--- config.mk ---
export PLATFORM = ihp-sg13g2
export DESIGN_NAME = mem_stage_sram
export DESIGN_NICKNAME = d
export VERILOG_FILES = /design/src/rtl/mem_stage_sram.sv
export SDC_FILE = /design/constraint.sdc
export NUM_CORES = 1
export LEC_CHECK = 0
export BUFFER_PORTS_ARGS = -buffer_cell sg13g2_buf_4
export CAP_MARGIN = 10
export CORE_AREA = 25 25 204 207
export CTS_CLUSTER_SIZE = 5
export DETAILED_ROUTE_END_ITERATION = 8
export DIE_AREA = 0 0 229 232
export PLACE_DENSITY = 0.43
export SETUP_SLACK_MARGIN = 0.05
export SLEW_MARGIN = 20
export SYNTH_ARGS = -nofsm -noshare
export SYNTH_HDL_FRONTEND = slang
export SYNTH_SLANG_ARGS = --single-unit
--- constraint.sdc ---
create_clock -name clk -period 1.6 [get_ports clk]
set_clock_uncertainty 0.05 [all_clocks]
set_input_delay 0.24 -clock clk [delete_from_list [all_inputs] [get_ports clk]]
set_output_delay 0.24 -clock clk [all_outputs]
set_load 0.005 [all_outputs]
--- src/rtl/mem_stage_sram.sv ---
// rtl/mem_stage_sram.sv - MEM-stage 32-bit load/store over a 16-bit external SRAM
// Each access runs as two half-word phases (LO then HI) and stalls the pipeline via ready.
module mem_stage_sram #(
  parameter logic [31:0] BASE_ADDR   = 32'd1024,
  parameter int          WAIT_CYCLES = 2
) (
  input  logic        clk,
  input  logic        rst,
  input  logic        mem_r_en,
  input  logic        mem_w_en,
  input  logic [31:0] address,
  input  logic [31:0] store_val,
  output logic [31:0] read_data,
  output logic        ready,
  output logic [17:0] sram_addr,
  output logic [15:0] sram_dq_out,
  output logic        sram_dq_oe,
  input  logic [15:0] sram_dq_in,
  output logic        sram_we_n,
  output logic        sram_oe_n
);

  typedef enum logic [1:0] {S_IDLE, S_LO, S_HI, S_DONE} state_t;

  localparam logic [3:0] LAST_CNT = 4'(WAIT_CYCLES - 1);

  state_t      state_q, state_d;
  logic [3:0]  cnt_q, cnt_d;
  logic        op_w_q, op_w_d;
  logic [16:0] offset_q, offset_d;
  logic [31:0] store_val_q, store_val_d;
  logic [31:0] read_data_q, read_data_d;

  always_ff @(posedge clk) begin
    if (rst) begin
      state_q     <= S_IDLE;
      cnt_q       <= 4'd0;
      op_w_q      <= 1'b0;
      offset_q    <= 17'd0;
      store_val_q <= 32'd0;
      read_data_q <= 32'd0;
    end else begin
      state_q     <= state_d;
      cnt_q       <= cnt_d;
      op_w_q      <= op_w_d;
      offset_q    <= offset_d;
      store_val_q <= store_val_d;
      read_data_q <= read_data_d;
    end
  end

  always_comb begin
    state_d     = state_q;
    cnt_d       = cnt_q;
    op_w_d      = op_w_q;
    offset_d    = offset_q;
    store_val_d = store_val_q;
    read_data_d = read_data_q;
    ready       = 1'b0;
    case (state_q)
      S_IDLE: begin
        ready = !(mem_r_en || mem_w_en);
        if (mem_r_en || mem_w_en) begin
          // A store wins when both enables are set.
          op_w_d      = mem_w_en;
          offset_d    = 17'((address - BASE_ADDR) >> 2);
          store_val_d = store_val;
          cnt_d       = 4'd0;
          state_d     = S_LO;
        end
      end
      S_LO: begin
        if (cnt_q == LAST_CNT) begin
          cnt_d   = 4'd0;
          state_d = S_HI;
          if (!op_w_q) read_data_d[15:0] = sram_dq_in;
        end else begin
          cnt_d = cnt_q + 4'd1;
        end
      end
      S_HI: begin
        if (cnt_q == LAST_CNT) begin
          cnt_d   = 4'd0;
          state_d = S_DONE;
          if (!op_w_q) read_data_d[31:16] = sram_dq_in;
        end else begin
          cnt_d = cnt_q + 4'd1;
        end
      end
      S_DONE: begin
        ready   = 1'b1;
        state_d = S_IDLE;
      end
      default: state_d = S_IDLE;
    endcase
  end

  // Pad signals depend only on registered state, never on the request inputs.
  always_comb begin
    sram_addr   = 18'd0;
    sram_dq_out = 16'd0;
    sram_dq_oe  = 1'b0;
    sram_we_n   = 1'b1;
    sram_oe_n   = 1'b1;
    if (state_q == S_LO || state_q == S_HI) begin
      sram_addr = {offset_q, state_q == S_HI};
      if (op_w_q) begin
        sram_dq_oe  = 1'b1;
        sram_dq_out = (state_q == S_HI) ? store_val_q[31:16] : store_val_q[15:0];
        // WE rises in the last cycle so address/data stay stable across the edge.
        sram_we_n   = (cnt_q == LAST_CNT);
      end else begin
        sram_oe_n = 1'b0;
      end
    end
  end

  assign read_data = read_data_q;

endmodule

--- ihp-sg13g2_excerpts/config.mk ---
# Excerpt of ihp-sg13g2/config.mk
# A value set with ?= is a default, which the design's own settings replace.
export DONT_USE_CELLS += \
sg13g2_lgcp_1 \
sg13g2_sighold \
sg13g2_slgcp_1 \
sg13g2_dfrbp_2
export IO_PLACER_V ?= Metal2
export IO_PLACER_H ?= Metal3
export CORE_MARGIN ?= 17.5
export PLACE_DENSITY ?= 0.65
export MIN_ROUTING_LAYER    ?= Metal2
export MAX_ROUTING_LAYER    ?= Metal5
--- ihp-sg13g2_excerpts/tech.lef ---
# Excerpt of ihp-sg13g2/lef/sg13g2_tech.lef
LAYER Metal1
  TYPE ROUTING ;
  DIRECTION HORIZONTAL ;
  PITCH 0.42 ;
  WIDTH 0.16 ;
END Metal1
LAYER Metal2
  TYPE ROUTING ;
  DIRECTION VERTICAL ;
  PITCH 0.48 ;
  WIDTH 0.20 ;
END Metal2
LAYER Metal3
  TYPE ROUTING ;
  DIRECTION HORIZONTAL ;
  PITCH 0.42 ;
  WIDTH 0.20 ;
END Metal3
LAYER Metal4
  TYPE ROUTING ;
  DIRECTION VERTICAL ;
  PITCH 0.48 ;
  WIDTH 0.20 ;
END Metal4
LAYER Metal5
  TYPE ROUTING ;
  DIRECTION HORIZONTAL ;
  PITCH 0.42 ;
  WIDTH 0.20 ;
END Metal5
# Excerpt of ihp-sg13g2/lef/sg13g2_stdcell.lef
SITE CoreSite
  CLASS CORE ;
  SIZE 0.48 BY 3.78 ;
END CoreSite
--- ihp-sg13g2_excerpts/setRC.tcl ---
# Excerpt of ihp-sg13g2/setRC.tcl
# Resistance in kohm and capacitance in pF, per um of wire. Final timing uses extracted values instead.
set_layer_rc -layer Metal2 -resistance 2.53519E-03 -capacitance 1.69121E-04
set_layer_rc -layer Metal3 -resistance 1.54329E-03 -capacitance 1.82832E-04
set_layer_rc -layer Metal4 -resistance 6.31424E-04 -capacitance 1.66454E-04
set_layer_rc -layer Metal5 -resistance 6.84051E-04 -capacitance 8.57431E-05
set_wire_rc -signal -resistance 2.07259E-03 -capacitance 1.73072E-04
set_wire_rc -clock -resistance 2.48603E-03 -capacitance 1.44812E-04
--- ihp-sg13g2_excerpts/cells.lib ---
/* An excerpt, not the whole library; the values are those that the flow read. It holds, for a
   selection of cell families, the type with the most total area after synthesis of the first run.
   Some cells of the worst setup path after synthesis of the first run are included. Some of that
   path's arcs have their delay table, with only the index points near the path's slews and loads.
   Other cells, attributes and tables are omitted. */
/* ihp-sg13g2/lib/sg13g2_stdcell_typ_1p20V_25C.lib */
library (sg13g2_stdcell_typ_1p20V_25C) {
  delay_model : table_lookup;
  capacitive_load_unit (1,pf);
  leakage_power_unit : "1pW";
  time_unit : "1ns";
  voltage_unit : "1V";
  nom_temperature : 25;
  nom_voltage : 1.2;
  operating_conditions (sg13g2_stdcell_typ_1p20V_25C) {
    process : 1;
    temperature : 25;
    voltage : 1.2;
  }
  lu_table_template (TIMING_DELAY_7x7ds1) {
    variable_1 : input_net_transition;
    variable_2 : total_output_net_capacitance;
  }
  cell (sg13g2_a21oi_1) {
    area : 9.072;
    cell_leakage_power : 114.477;
    pin (Y) {
      direction : "output";
      function : "!((A1*A2)+B1)";
      max_capacitance : 0.3;
      timing () {
        related_pin : "A1";
        timing_sense : negative_unate;
        timing_type : combinational;
        cell_rise (TIMING_DELAY_7x7ds1) {
          index_1 ("0.0186, 0.0966, 0.174");
          index_2 ("0.001, 0.0234");
          values ( \
            "0.0469102, 0.178703", \
            "0.0726478, 0.211162", \
            "0.0867366, 0.238452" \
          );
        }
      }
    }
    pin (A1) {
      direction : "input";
      capacitance : 0.00301392;
    }
    pin (A2) {
      direction : "input";
      capacitance : 0.00304949;
    }
    pin (B1) {
      direction : "input";
      capacitance : 0.00287829;
    }
  }
  cell (sg13g2_and2_1) {
    area : 9.072;
    cell_leakage_power : 137.61;
    pin (X) {
      direction : "output";
      function : "(A*B)";
      max_capacitance : 0.3;
    }
    pin (A) {
      direction : "input";
      capacitance : 0.00254256;
    }
    pin (B) {
      direction : "input";
      capacitance : 0.00253612;
    }
  }
  cell (sg13g2_buf_2) {
    area : 9.072;
    pin (X) {
      direction : "output";
      function : "A";
      max_capacitance : 0.6;
      timing () {
        related_pin : "A";
        timing_sense : positive_unate;
        timing_type : combinational;
        cell_fall (TIMING_DELAY_7x7ds1) {
          index_1 ("0.0186, 0.0966");
          index_2 ("0.001, 0.0468");
          values ( \
            "0.0610477, 0.122568", \
            "0.0973287, 0.160149" \
          );
        }
      }
    }
    pin (A) {
      direction : "input";
      capacitance : 0.00261926;
    }
  }
  cell (sg13g2_dfrbpq_1) {
    area : 48.9888;
    cell_leakage_power : 510.516;
    pin (Q) {
      direction : "output";
      function : "IQ";
      max_capacitance : 0.3;
      timing () {
        related_pin : "CLK";
        timing_sense : non_unate;
        timing_type : rising_edge;
        cell_fall (TIMING_DELAY_7x7ds1) {
          index_1 ("0.0186, 0.0966");
          index_2 ("0.001, 0.0234");
          values ( \
            "0.154285, 0.209118", \
            "0.191894, 0.246853" \
          );
        }
      }
    }
    pin (CLK) {
      direction : "input";
      capacitance : 0.00276968;
    }
    pin (D) {
      direction : "input";
      capacitance : 0.00141962;
    }
    pin (RESET_B) {
      direction : "input";
      capacitance : 0.00508666;
    }
    ff (IQ,IQN) {
      clear : "RESET_B'";
      clocked_on : "CLK";
      next_state : "D";
    }
  }
  cell (sg13g2_nand2_1) {
    area : 7.2576;
    cell_leakage_power : 81.2456;
    pin (Y) {
      direction : "output";
      function : "!(A*B)";
      max_capacitance : 0.3;
    }
    pin (A) {
      direction : "input";
      capacitance : 0.00288593;
    }
    pin (B) {
      direction : "input";
      capacitance : 0.00297812;
    }
  }
  cell (sg13g2_nand2b_1) {
    area : 9.072;
    pin (Y) {
      direction : "output";
      function : "!(!A_N*B)";
      max_capacitance : 0.3;
      timing () {
        related_pin : "A_N";
        timing_sense : positive_unate;
        timing_type : combinational;
        cell_fall (TIMING_DELAY_7x7ds1) {
          index_1 ("0.0186, 0.0966, 0.174");
          index_2 ("0.001, 0.0234");
          values ( \
            "0.0626503, 0.158686", \
            "0.0948581, 0.191487", \
            "0.11484, 0.211766" \
          );
        }
      }
    }
    pin (A_N) {
      direction : "input";
      capacitance : 0.00224218;
    }
    pin (B) {
      direction : "input";
      capacitance : 0.00302537;
    }
  }
}
==> After elaboration in Yosys (flattened, before gate mapping) <==
Cells that the tools add are included.
{ "totals": {"regBits": 88, "input_bits": 84, "output_inout_bits": 70, "word_cells": 45} }
{ "op_classes": {"add_sub_neg": 2, "eq_ne": 7, "n_mux": 17, "bitwise_logic": 1, "n_reduce_logical": 11} }
{ "ops": {"columns": ["op", "count"], "rows": [
  ["16-bit 2-to-1 mux", 3],
  ["19-bit by 11-bit subtractor with 19-bit output (second input constant)", 1],
  ["18-bit 2-to-1 mux", 1],
  ["3-bit AND reduction", 3],
  ["4-bit 2-to-1 mux", 2],
  ["2-bit one-hot mux with 4 select lines", 1],
  ["4-bit one-hot mux with 2 select lines", 1],
  ["2-bit 2-to-1 mux", 3],
  ["2-bit != test (second input constant)", 3],
  ["1-bit 2-to-1 mux", 5],
  ["4-bit by 1-bit adder with 4-bit output (second input constant)", 1],
  ["2-bit equality test (second input constant)", 2],
  ["4-bit by 1-bit equality test with 1-bit output (second input constant)", 1],
  ["2-bit AND reduction", 2],
  ["2-bit by 1-bit equality test with 1-bit output (second input constant)", 1],
  ["2-bit zero test", 1],
  ["1-bit logical OR", 2],
  ["1-bit one-hot mux with 2 select lines", 1],
  ["2-bit nonzero test", 1],
  ["2-bit OR reduction", 1],
  ["1-bit zero test", 1],
  ["1-bit NOT", 1]
]} }

==> Longest topological paths before layout <==
Gate-level depths: netlist of the first run.
{ "logic_depth": {"depth_word": 4, "ltp_mapped": 7, "mapped_depth_nobuf": 4} }

==> Worst setup path before layout of the first run <==
No wires, ideal clock.
{ "synth_timing": {"path_type": "register to output", "from": "register state_q[0]", "to": "output sram_dq_out[10]", "arrival_ns": 0.826, "required_time_ns": 1.310, "setup_slack_ns": 0.484, "path_stages_with_launch": 7, "path_buffers": 2, "cell_sequence": "dfrbpq_1 nand2b_1 buf_2 inv_2 buf_1 nand2_1 a21oi_1"} }
{ "synth_between": {"elab_chain_cells": 4, "word_cells_on_any_way": 6, "classes_between": "eq/ne (2); mux (3); reduce/logical (1)"} }
{ "synth_lines": {"columns": ["item", "line_no", "rtl"], "rows": [
  ["start: declaration", "27", "state_t state_q, state_d;"],
  ["start signal: assignment", "43", "state_q <= state_d;"],
  ["2-bit equality test", "105, 109", null],
  ["16-bit 2-to-1 mux", "109", "sram_dq_out = (state_q == S_HI) ? store_val_q[31:16] : store_val_q[15:0];"],
  ["16-bit 2-to-1 mux", "107", "if (op_w_q) begin"],
  ["16-bit 2-to-1 mux (*)", "105", "if (state_q == S_LO || state_q == S_HI) begin"],
  ["end: declaration", "16", "output logic [15:0] sram_dq_out,"]
]} }
Every way passes the cells marked *; elsewhere a longest branch is shown, timed or not.

==> Worst setup path in the final report of the first run <==
{ "layout_timing": {"from": "register state_q[0]", "to": "output sram_dq_out[7]"} }
Same word-level chain as after synthesis.

==> The excerpt's cells in the synthesized netlist of the first run <==
{ "synth_cells_by_type": {"columns": ["lib_cell", "count", "total_area_um2"], "rows": [
  ["dfrbpq_1", 88, 4311.0],
  ["nand2_1", 164, 1190.2],
  ["a21oi_1", 80, 725.8],
  ["and2_1", 19, 172.4],
  ["buf_2", 7, 63.5],
  ["nand2b_1", 4, 36.3],
  ["other types (24)", 121, 1418.8],
  ["all cells", 483, 7918.0]
]} }

==> Worst setup path after synthesis of the first run, arc by arc <==
No wires, ideal clock.
{ "synth_launch": {"path_type": "register to output", "launch_clock_arrival_ns": 0.0000} }
{ "synth_path_arcs": {"columns": ["lib_cell", "pins", "edge_in_out", "in_slew_ns", "load_cap_pF", "cell_delay_ns", "t_out_ns"], "rows": [
  ["dfrbpq_1", "CLK -> Q", "rise -> fall", 0.0000, 0.0181, 0.1872, 0.1872],
  ["nand2b_1", "A_N -> Y", "fall -> fall", 0.0636, 0.0108, 0.1233, 0.3105],
  ["buf_2", "A -> X", "fall -> fall", 0.0796, 0.0308, 0.1302, 0.4406],
  ["inv_2", "A -> Y", "fall -> rise", 0.0600, 0.0240, 0.0666, 0.5073],
  ["buf_1", "A -> X", "rise -> rise", 0.0616, 0.0329, 0.1605, 0.6677],
  ["nand2_1", "B -> Y", "rise -> fall", 0.1420, 0.0030, 0.0786, 0.7463],
  ["a21oi_1", "A1 -> Y", "fall -> rise", 0.0445, 0.0050, 0.0794, 0.8257]
]} }
{ "synth_path_end": {"arrival_ns": 0.8257, "required_time_ns": 1.3100, "setup_slack_ns": 0.4843} }

==> summary.md, run 1 <==
| Metric | Value |
|---|---|
| Status | complete, but fails checks |
| Violated checks | fanout limit |
| Via count | 3775 |
| Global placement routability congestion | 0.559 |
| Die Span Y | 232 microns |
| Worst slew pin tran | 0.293 ns |
| Top delay family on crit path | buffers and inverters |
| Fraction of layout cells with a size suffix above 1 | 29.8% |
| Skew-Pair Late Insertion Delay | 0.30 ns |
| CP peak stage delay | 0.21 ns |
| Critical path depth | 6 |
| WL final | 20800 microns |
| Io pins | 154 |
| Post-Synthesis Cells | 483 |
| Synthesis-stage register bit count | 88 |
| # DRC | 0 |
| Synth cell types | 30 |
| CP max-delay cell | dfrbpq_2 |
| TritonCTS Sinks | 88 |
| Metal4 Wirelength | 139 microns |
| Critical path class | register to primary output |
| Maximum root-to-sink buffer count | 2 |
| Tap Count | 0 |
| Sequential share of the synthesized area | 54.4% |
| Worst path arrival time | 1.21 ns |
| WL/cell | 27.4 microns |
| Global route overflow | 0 |
| Leak | 1330 nW |
| WL Metal2 | 10700 microns |
| Initial DRC Count | 153 |
| Area delta synth->final | 45.5% |
| Peak supply drop | 4.69 mV |
| # nets final | 837 |
| Max-fanout violation count | 1 |
| R2r setup slk | 0.23 ns |
| # diodes | 0 |
| Drt pass-1 iters | 4 |
| Reg clk slew, reported paths | 0.03 ns |
| PortBufs | 138 |
| Sequence of cells on the critical path | nand2b_1 > buf_2 > buf_2 > nand2_1 > a21oi_1 > buf_4 |
| Area of the mapped netlist | 7920 sq um |
| Largest net degree at the start of global routing | 17 |
| Routed Antenna Nets | 0 |
| First-pass GRT wire length | 30900 microns |
| Syn avg cell area | 16.4 sq um |
| Die X | 229 microns |
| Vias in the first global route | 4200 |
| Hold depth | 3 |
| Unrepaired setup endpoints after global routing | true |
| Clock Tree Root | buf_8 |
| Crit share post-route | 94.0% |
| Reg2reg path depth | 6 |
| Hold Crit Class | input pin to register |
| Top post-synthesis cells by count | nand2_1, dfrbpq_1, a21oi_1 |
| Power Density | 523 nW/um^2 |
| CP Launch Type | register |
| FP Rows | 47 |
| Core ar. | 31700 sq um |
| Post-synth top area share | 54.4% |
| Upper clock frequency limit | 0.665 GHz |
| Highest Signal Layer | Metal4 |
| Total CTS buffers | 17 |
| Hold Vio Cnt, Final | 0 |
| CTS tree | done |
| Final Critical Period | 1.50 ns |
| Initial cell density of the core | 25.0% |
| Metal3 WL post-DR | 9960 microns |
| DIE AREA | 53100 sq um |
| CP Max Fanout | 6 |
| Yosys warnings | 1 |
| Final hold slack | 0.0563 ns |
| Largest cells by area after synthesis | dfrbpq_1, nand2_1, a21oi_1, a21oi_2, nand2_2 |
| Area leader, netlist | dfrbpq_1 |
| H-tree depth | 4 |
| Dominant synthesized flop cell | dfrbpq_1 |
| Final setup margin | 0.0964 ns |
| CP Buf/Inv Count | 3 |
| Max Cap Viol | 0 |
| Vias per cell | 4.97 |
| Post-DP HPWL | 17000 microns |
| Number of fill cells | 2073 |
| Cell with the most instances after synthesis | nand2_1 |
| Slew headroom | 88.3% |
| Crit end category | primary output |
| Critical Path RT | 1.31 ns |
| Global-route usage over all layers | 5.30% |
| Final setup viols | 0 |
| Fin. max-slew vios | 0 |
| Cell mode on critical path | buf_2 |
| Antenna violations before repair | 0 |
| Pre-CTS setup slack | 0.177 ns |
==> final cells by class <==
class                      instances  area, sq um  area share [%]
sequential                        88         4310            37.4
inverter                           3         18.1           0.157
timing repair buffer             198         2500            21.7
clock inverter                     8         43.5           0.378
clock buffer                      17          749            6.50
multi-input combinational        357         3260            28.3
tie                               88          639            5.54
==> worst reg2reg max path: cells and delay by family (launching register included) <==
kind,cells,stage delay (ns)
DFF,1,0.20
AOI/OAI and AO/OA,2,0.15
buffers and inverters,2,0.42
and+or+nand+nor,2,0.41
==> layer usage <==
metal / global-route usage [%] / up-vias
Metal2: 12.3 / 1642
Metal3: 9.17 / 27
Metal1: - / 2106
Metal5: 0 / -
Metal4: 0 / 0
==> state kept, by name, indices dropped and copies added (netlist names) <==
signal       cells
store_val_q     32
offset_q        17
op_w_q           1
state_q          2
read_data       32
cnt_q            4
==> logic make-up (layout without fill, tap and decap cells) <==
family | Yosys count | in the layout | synth area share (%)
other cells | 1 | 88 | 0.0917
flops | 88 | 88 | 54.4
compound gates | 113 | 113 | 14.4
buf+inv | 37 | 226 | 4.93
xor+xnor | 9 | 9 | 1.65
simple gates | 234 | 234 | 24.3
mux | 1 | 1 | 0.229
==> cell usage in the layout, fill, tap and decap left out <==
cell	n
a21o_1	1
a21oi_1	72
a21oi_2	28
a22oi_1	1
and2_1	19
buf_1	46
buf_16	16
buf_2	9
buf_4	142
buf_8	2
dfrbpq_1	86
dfrbpq_2	2
inv_1	10
inv_2	1
mux2_1	1
nand2_1	163
nand2_2	21
nand2b_1	4
nand2b_2	2
nand3_1	1
nand3b_1	2
nand4_1	2
nor2_1	6
nor2b_1	3
nor3_1	3
nor4_2	3
o21ai_1	11
or2_1	3
or4_1	2
tiehi	88
xnor2_1	4
xor2_1	5
==> stage by stage <==
stage | util (%) | cell area (sq um) | setup TNS (ns) | total power [mW] | std cells
2_1_floorplan | - | 8550 | 0 | 3.52 | 570
3_3_place_gp | 33.4 | 10600 | 0 | 3.79 | 727
3_5_place_dp | 33.4 | 10600 | 0 | 3.80 | 727
4_1_cts | 36.1 | 11500 | 0 | 6.10 | 758
5_1_grt | 36.3 | 11500 | -0.00133 | 6.26 | 759
6_report | 36.3 | 11500 | 0 | 6.02 | 759
==> power by group <==
part	internal, mW	switching, mW
registers	3.15	0.0461
clock network	1.51	0.724
logic	0.276	0.315
==> what timing repair did <==
item | 4_1_cts | 5_1_grt
pin swaps | 2 | 2
hold buffers | 0 | 0
endpoints found under the setup margin | 29 | 33
cloned | 0 | 0
setup buffers | 6 | 1
gates resized for setup | 11 | 11
==> final timing paths <==
path | from | to
worst max-delay path | state_q[0] | sram_dq_out[7]
worst min-delay path | sram_dq_in[6] | read_data[22]
worst max register to register | state_q[0] | offset_q[16]
worst min register to register | offset_q[4] | offset_q[4]
Note: power is estimated with default switching activity, not from simulation.
==> inputs of run 2 (changes only) <==
Settings changed: ABC_AREA from default to 1, CORE_AREA 25 25 204 207 to 25 25 201 204, DIE_AREA 0 0 229 232 to 0 0 226 229, PLACE_DENSITY 0.43 to 0.44.
==> summary.md, run 2 <==
| Metric | Value |
|---|---|
| CP Launch Type | register |
| Synth cell types | 26 (-13%) |
| Area leader, netlist | dfrbpq_1 |
| Critical Path RT | 1.31 ns (about the same) |
| CTS tree | done |
| WL final | 19000 microns (-8.8%) |
| Metal4 usage | 0% (unchanged) |
| R2r setup slk | 0.25 ns (+0.02 ns) |
| Busiest grt layer | Metal2 |
| Peak supply drop | 7.92 mV (+69%) |
| Register area | 4310 sq um (unchanged) |
| Post-Synthesis Cells | 493 (+2.1%) |
| Upper clock frequency limit | 0.681 GHz (+2.4%) |
| Sequential share of the synthesized area | 56.5% (+2.1 points) |
| Metal2 global-route usage | 12.6% (+0.33 points) |
| Hold depth | 2 (-1) |
| Crit share post-route | 91.8% (-2.2 points) |
| Global placement routability congestion | 0.528 (-5.6%) |
| CP Max Fanout | 7 (+1) |
| Final Critical Period | 1.47 ns (-0.0352 ns) |
| Global route overflow | 0 (unchanged) |
| Power Density | 534 nW/um^2 (+2.3%) |
| Core ar. | 30500 sq um (-4.0%) |
| # nets final | 861 (+2.9%) |
| Vias per cell | 4.89 (-1.7%) |
| Post-synth top area share | 56.5% (+2.1 points) |
| Critical path class | register to primary output |
| Cell with the most instances after synthesis | a21oi_1 |
| Global-route Metal3 utilization | 7.70% (-1.5 points) |
| TritonCTS Sinks | 88 (unchanged) |
| Fin. max-slew vios | 0 (unchanged) |
| Synthesis-stage register bit count | 88 (unchanged) |
| Area delta synth->final | 51.0% |
| Vias in the first global route | 4034 (-4.0%) |
| Initial DRC Count | 108 (-29%) |
| Final setup viols | 0 (unchanged) |
| Hold Vio Cnt, Final | 0 (unchanged) |
| Post-placement cell count | 741 (+1.9%) |
| Reg2reg end | read_data[25] |
| Final hold slack | 0.0384 ns (-0.0179 ns) |
| DIE AREA | 51800 sq um (-2.6%) |
| Io pins | 154 (unchanged) |
| Largest net degree at the start of global routing | 17 (unchanged) |
| Cts hold-fix bufs | 0 (unchanged) |
| Min-delay src | rst |
| Skew-Pair Late Insertion Delay | 0.30 ns (about the same) |
| Largest cells by area after synthesis | dfrbpq_1, a21oi_1, o21ai_1, inv_1, nor2_1 |
| Max Cap Viol | 0 (unchanged) |
| # DRC | 0 (unchanged) |
| Final setup margin | 0.132 ns (+0.0352 ns) |
| Finished Layout Cells | 783 (+3.2%) |
| Most frequent standard cell in the layout excluding fill and tap cells | buf_4 |
| Pre-CTS setup slack | 0.256 ns (+0.0788 ns) |
| Unrepaired setup endpoints after global routing | true |
| Violated checks | fanout limit |
| Worst path arrival time | 1.18 ns (-0.03 ns) |
| Die X | 226 microns (-1.3%) |
| Total CTS buffers | 17 (unchanged) |
| # diodes | 0 (unchanged) |
| Yosys warnings | 1 (unchanged) |
| CP max-delay cell | dfrbpq_2 |
| Tap Count | 0 (unchanged) |
| Via count | 3829 (+1.4%) |
| CP peak stage delay | 0.20 ns (about the same) |
| Dominant synthesized flop cell | dfrbpq_1 |
| WL/cell | 24.2 microns (-12%) |
| Clock Tree Root | buf_8 |
| Antenna violations before repair | 0 (unchanged) |
| Area used by multi-input combinational logic | 2550 sq um (-22%) |
| Sequence of cells on the critical path | buf_1 > nand2_2 > nand2_2 > inv_4 > nor2_2 > inv_4 > buf_16 > nor2_2 > buf_8 |
| Worst slew pin tran | 0.331 ns (+0.0378 ns) |
| Hold Crit Class | input pin to register |
| Worst reg2reg startpoint | state_q[0] |
| Crit end category | primary output |
| Reg clk slew, reported paths | 0.03 ns (about the same) |
| Post-DP HPWL | 15700 microns (-7.8%) |
| Routed Antenna Nets | 0 (unchanged) |
| Top post-synthesis cells by count | a21oi_1, dfrbpq_1, inv_1 |
| Area of the mapped netlist | 7620 sq um (-3.7%) |
| Initial cell density of the core | 25.0% (+0.067 points) |
| Reg2reg path depth | 8 (+2) |
| Drt pass-1 iters | 4 (unchanged) |
| Max-fanout violation count | 1 (unchanged) |
| Final Instance Area | 11500 sq um (about the same) |
| PortBufs | 138 (unchanged) |
| Placed cell area | 10400 sq um (-1.6%) |
| Final TNS setup | 0 ns (unchanged) |
| Hold EP | op_w_q |
| Fraction of layout cells with a size suffix above 1 | 26.1% (-3.7 points) |
| Global-route usage over all layers | 4.94% (-0.36 points) |
| Maximum root-to-sink buffer count | 2 (unchanged) |
| First-pass GRT wire length | 27800 microns (-9.9%) |
| Syn avg cell area | 15.5 sq um (-5.7%) |
| Die Span Y | 229 microns (-1.3%) |
| Slew headroom | 86.8% (-1.5 points) |
| Leak | 1260 nW (-5.2%) |
| Number of fill cells | 1951 (-5.9%) |
| FP Rows | 46 (-2.1%) |
| Status | complete, but fails checks |
| H-tree depth | 4 (unchanged) |
| Most frequent cells in the layout | buf_4, a21oi_1, inv_1, tiehi, dfrbpq_1 |
run 2: where the power goes:
group	switching [mW]	internal (mW)
Combinational	0.355	0.317
Sequential	0.0492	3.21
Clock	0.705	1.51
Total	1.11	5.04
run 2: layout make-up:
cell class,instances,area share [%]
Sequential cell,88,37.5
Timing Repair Buffer,210,23.5
Multi-Input combinational cell,281,22.2
Clock buffer,17,6.51
Tie cell,88,5.55
Inverter,91,4.46
Clock inverter,8,0.378
run 2: worst max-delay path by stage:
stage,to,startpoint,slack [ns],cells past startpoint
2_1_floorplan,sram_dq_out[10],state_q[0],0.55,8
3_3_place_gp,sram_addr[10],state_q[0],0.28,8
3_5_place_dp,sram_dq_out[0],state_q[0],0.26,9
4_1_cts,sram_dq_out[6],state_q[0],0.03,8
5_1_grt,sram_dq_out[0],state_q[0],0.008,9
6_report,sram_dq_out[0],state_q[0],0.13,9
run 2: stage by stage:
| step | power (mW) | util, % |
|---|---|---|
| floorplan | 3.60 | - |
| global route | 6.40 | 37.8 |
| finish | 6.15 | 37.8 |
| CTS | 6.20 | 36.9 |
| detailed placement | 3.93 | 34.2 |
| global placement | 3.92 | 34.2 |
run 2: critical path: cells and delay by family (launching register included):
kind / cells / cell delay (ns)
buffers and inverters: 5 / 0.39
DFF: 1 / 0.20
and+or+nand+nor: 4 / 0.29
run 2: repair_timing:
item | in CTS | in global routing
pin swaps | 1 | 3
setup buffers | 3 | 14
setup endpoints to repair | 21 | 22
cloned | 0 | 0
gates resized for setup | 5 | 34
run 2: cells by family after synthesis:
kind of cell           synth area share [%]
AO/OA/AOI/OAI                          22.6
XOR/XNOR                              0.952
buffers and inverters                  10.7
flip-flops                             56.5
other                                0.0952
AND/OR/NAND/NOR                        9.14
run 2: metal layers:
| metal | vias up | routed length, microns |
|---|---|---|
| Metal4 | 4 | 103 |
| Metal2 | 1660 | 10900 |
| Metal3 | 26 | 7940 |
| Metal5 | - | 12 |
| Metal1 | 2139 | - |
==> inputs of run 3 (changes only) <==
Settings changed: BUFFER_PORTS_ARGS -buffer_cell sg13g2_buf_4 to -buffer_cell sg13g2_buf_2.
Clock period 1.6 ns to 1.5 ns, I/O delays scaled along.
==> summary.md, run 3 (synthesized netlist as in run 2, its figures left out) <==
| Metric | Value |
|---|---|
| Area delta synth->final | 40.2% |
| Initial DRC Count | 145 (+34%) |
| Hold Crit Class | input pin to register |
| Post-DP HPWL | 15700 microns (+0.45%) |
| Critical path class | register to primary output |
| Skew-Pair Late Insertion Delay | 0.29 ns (about the same) |
| Worst slew pin tran | 0.248 ns (-0.0829 ns) |
| Clock Tree Root | buf_8 |
| Io pins | 154 (unchanged) |
| Fin. max-slew vios | 0 (unchanged) |
| DIE AREA | 51800 sq um (unchanged) |
| First-pass GRT wire length | 28200 microns (+1.2%) |
| Crit end category | primary output |
| WL final | 19100 microns (+0.62%) |
| # nets final | 858 (-0.35%) |
| Register share of total power | 53.6% (+0.6 points) |
| Pre-CTS setup slack | 0.0198 ns (-0.236 ns) |
| Initial cell density of the core | 25.0% (unchanged) |
| # DRC | 0 (unchanged) |
| FP Rows | 46 (unchanged) |
| Placed cell area | 9750 sq um (-6.4%) |
| # diodes | 0 (unchanged) |
| WL/cell | 24.5 microns (+1.0%) |
| Drt pass-1 iters | 4 (unchanged) |
| Max Cap Viol | 0 (unchanged) |
| CP Buf/Inv Count | 5 (unchanged) |
| Final Instance Area | 10700 sq um (-7.1%) |
| Violated checks | fanout limit |
| Die Span Y | 229 microns (unchanged) |
| Reg clk slew, reported paths | 0.03 ns (about the same) |
| Antenna violations before repair | 0 (unchanged) |
| Total internal power | 5.32 mW (+5.4%) |
| CP peak stage delay | 0.19 ns (about the same) |
| Sequence of cells on the critical path | buf_1 > nand2_2 > nand2_2 > inv_4 > nor2_2 > inv_4 > buf_8 > nor2_1 > buf_2 |
| Sw frac | 18.1% (+0.025 points) |
| Core ar. | 30500 sq um (unchanged) |
| Most frequent cells in the layout | buf_2, a21oi_1, inv_1, tiehi, dfrbpq_1 |
| PortBufs | 138 (unchanged) |
| H-tree depth | 4 (unchanged) |
| Worst path arrival time | 1.11 ns (-0.07 ns) |
| Final Critical Period | 1.39 ns |
| Total CTS buffers | 17 (unchanged) |
| Largest net degree at the start of global routing | 17 (unchanged) |
| Hold Vio Cnt, Final | 0 (unchanged) |
| Tot Pwr | 6.49 mW (+5.5%) |
| Routed Antenna Nets | 0 (unchanged) |
| Power Density | 607 nW/um^2 (+14%) |
| Combinational share of power | 10.1% (-0.8 points) |
| Leak | 1280 nW (+1.3%) |
| Tap Count | 0 (unchanged) |
| Global-route usage over all layers | 4.99% (+0.054 points) |
| P_sw | 1.17 mW (+5.6%) |
| Vias in the first global route | 4058 (+0.59%) |
| CP max-delay cell | dfrbpq_2 |
| Most frequent standard cell in the layout excluding fill and tap cells | buf_2 |
| Slew headroom | 90.1% (+3.3 points) |
| Global placement routability congestion | 0.526 (-0.30%) |
| Die X | 226 microns (unchanged) |
| Unrepaired setup endpoints after global routing | true |
| CTS tree | done |
| CP Max Fanout | 8 (+1) |
| Max-fanout violation count | 1 (unchanged) |
| CP Launch Type | register |
| Via count | 3816 (-0.34%) |
| Vias per cell | 4.89 (about the same) |
| Peak supply drop | 10.3 mV (+30%) |
| Critical Path RT | 1.22 ns (-0.09 ns) |
| Top delay family on crit path | buffers and inverters |
| Final setup margin | 0.113 ns (-0.0187 ns) |
| Final TNS setup | 0 ns (unchanged) |
| Crit share post-route | 92.5% |
| Maximum root-to-sink buffer count | 2 (unchanged) |
| Final setup viols | 0 (unchanged) |
| Upper clock frequency limit | 0.721 GHz |
| Clock power frac | 36.3% (+0.3 points) |
| Global route overflow | 0 (unchanged) |
| Status | complete, but fails checks |
| Fraction of layout cells with a size suffix above 1 | 24.6% (-1.4 points) |
| TritonCTS Sinks | 88 (unchanged) |
## run 3: cell count changes in the layout (fill, tap and decap cells not counted)
cell and change:
buf_8 +1, a21oi_2 +1, buf_2 +136, a21oi_1 -1
inv_1 +1, nor2_1 +13, inv_2 -1, buf_16 -1
buf_4 -135, buf_1 -4, nor2_2 -13
## run 3: path summary, 6_finish.rpt
| check | startpoint | to | slack, ns | cells after the start |
|---|---|---|---|---|
| worst max-delay path | state_q[0] | sram_dq_out[7] | 0.11 | 9 |
| worst min-delay path | address[10] | offset_q[8] | 0.04 | 2 |
| worst max register to register | state_q[0] | read_data[28] | 0.24 | 9 |
| worst min register to register | read_data[16] | read_data[16] | 0.23 | 2 |
## run 3: final cells by class
| type | instances | area [sq um] |
|---|---|---|
| Clock buffer | 17 | 749 |
| Timing Repair Buffer | 207 | 1920 |
| Clock inverter | 8 | 43.5 |
| Sequential cell | 88 | 4310 |
| Inverter | 91 | 512 |
| Multi-Input combinational cell | 281 | 2510 |
| Fill cell | 2060 | 19800 |
| Tie cell | 88 | 639 |
## run 3: what timing repair did
action	4_1_cts	5_1_grt
hold buffers	0	0
resized for setup	14	11
pin swaps	1	3
endpoints found under the setup margin	22	22
setup buffers	1	7
## run 3: power groups by stage
stage / clock [mW] / combinational, mW / sequential [mW]
after floorplan: 0 / 0.348 / 3.49
after global routing: 2.54 / 0.745 / 3.49
after detailed placement: 0 / 0.638 / 3.51
final: 2.36 / 0.654 / 3.48
after CTS: 2.44 / 0.650 / 3.48
after global placement: 0 / 0.624 / 3.50
## run 3: layer usage
metal	wire length [microns]	vias up	GRT usage (%)
Metal2	10900	1633	12.9
Metal5	0	-	0
Metal1	-	2141	-
Metal4	197	0	0
Metal3	7980	42	7.65
## run 3: through the flow
| stage | hold slack (ns) | instances | utilization, % |
|---|---|---|---|
| after global placement | 0.225 | 746 | 32.0 |
| after floorplan | 0.216 | 580 | - |
| after CTS | 0.0218 | 774 | 34.8 |
| after detailed placement | 0.228 | 748 | 32.0 |
| final | 0.0432 | 780 | 35.1 |
| after global routing | 0.0203 | 780 | 35.1 |
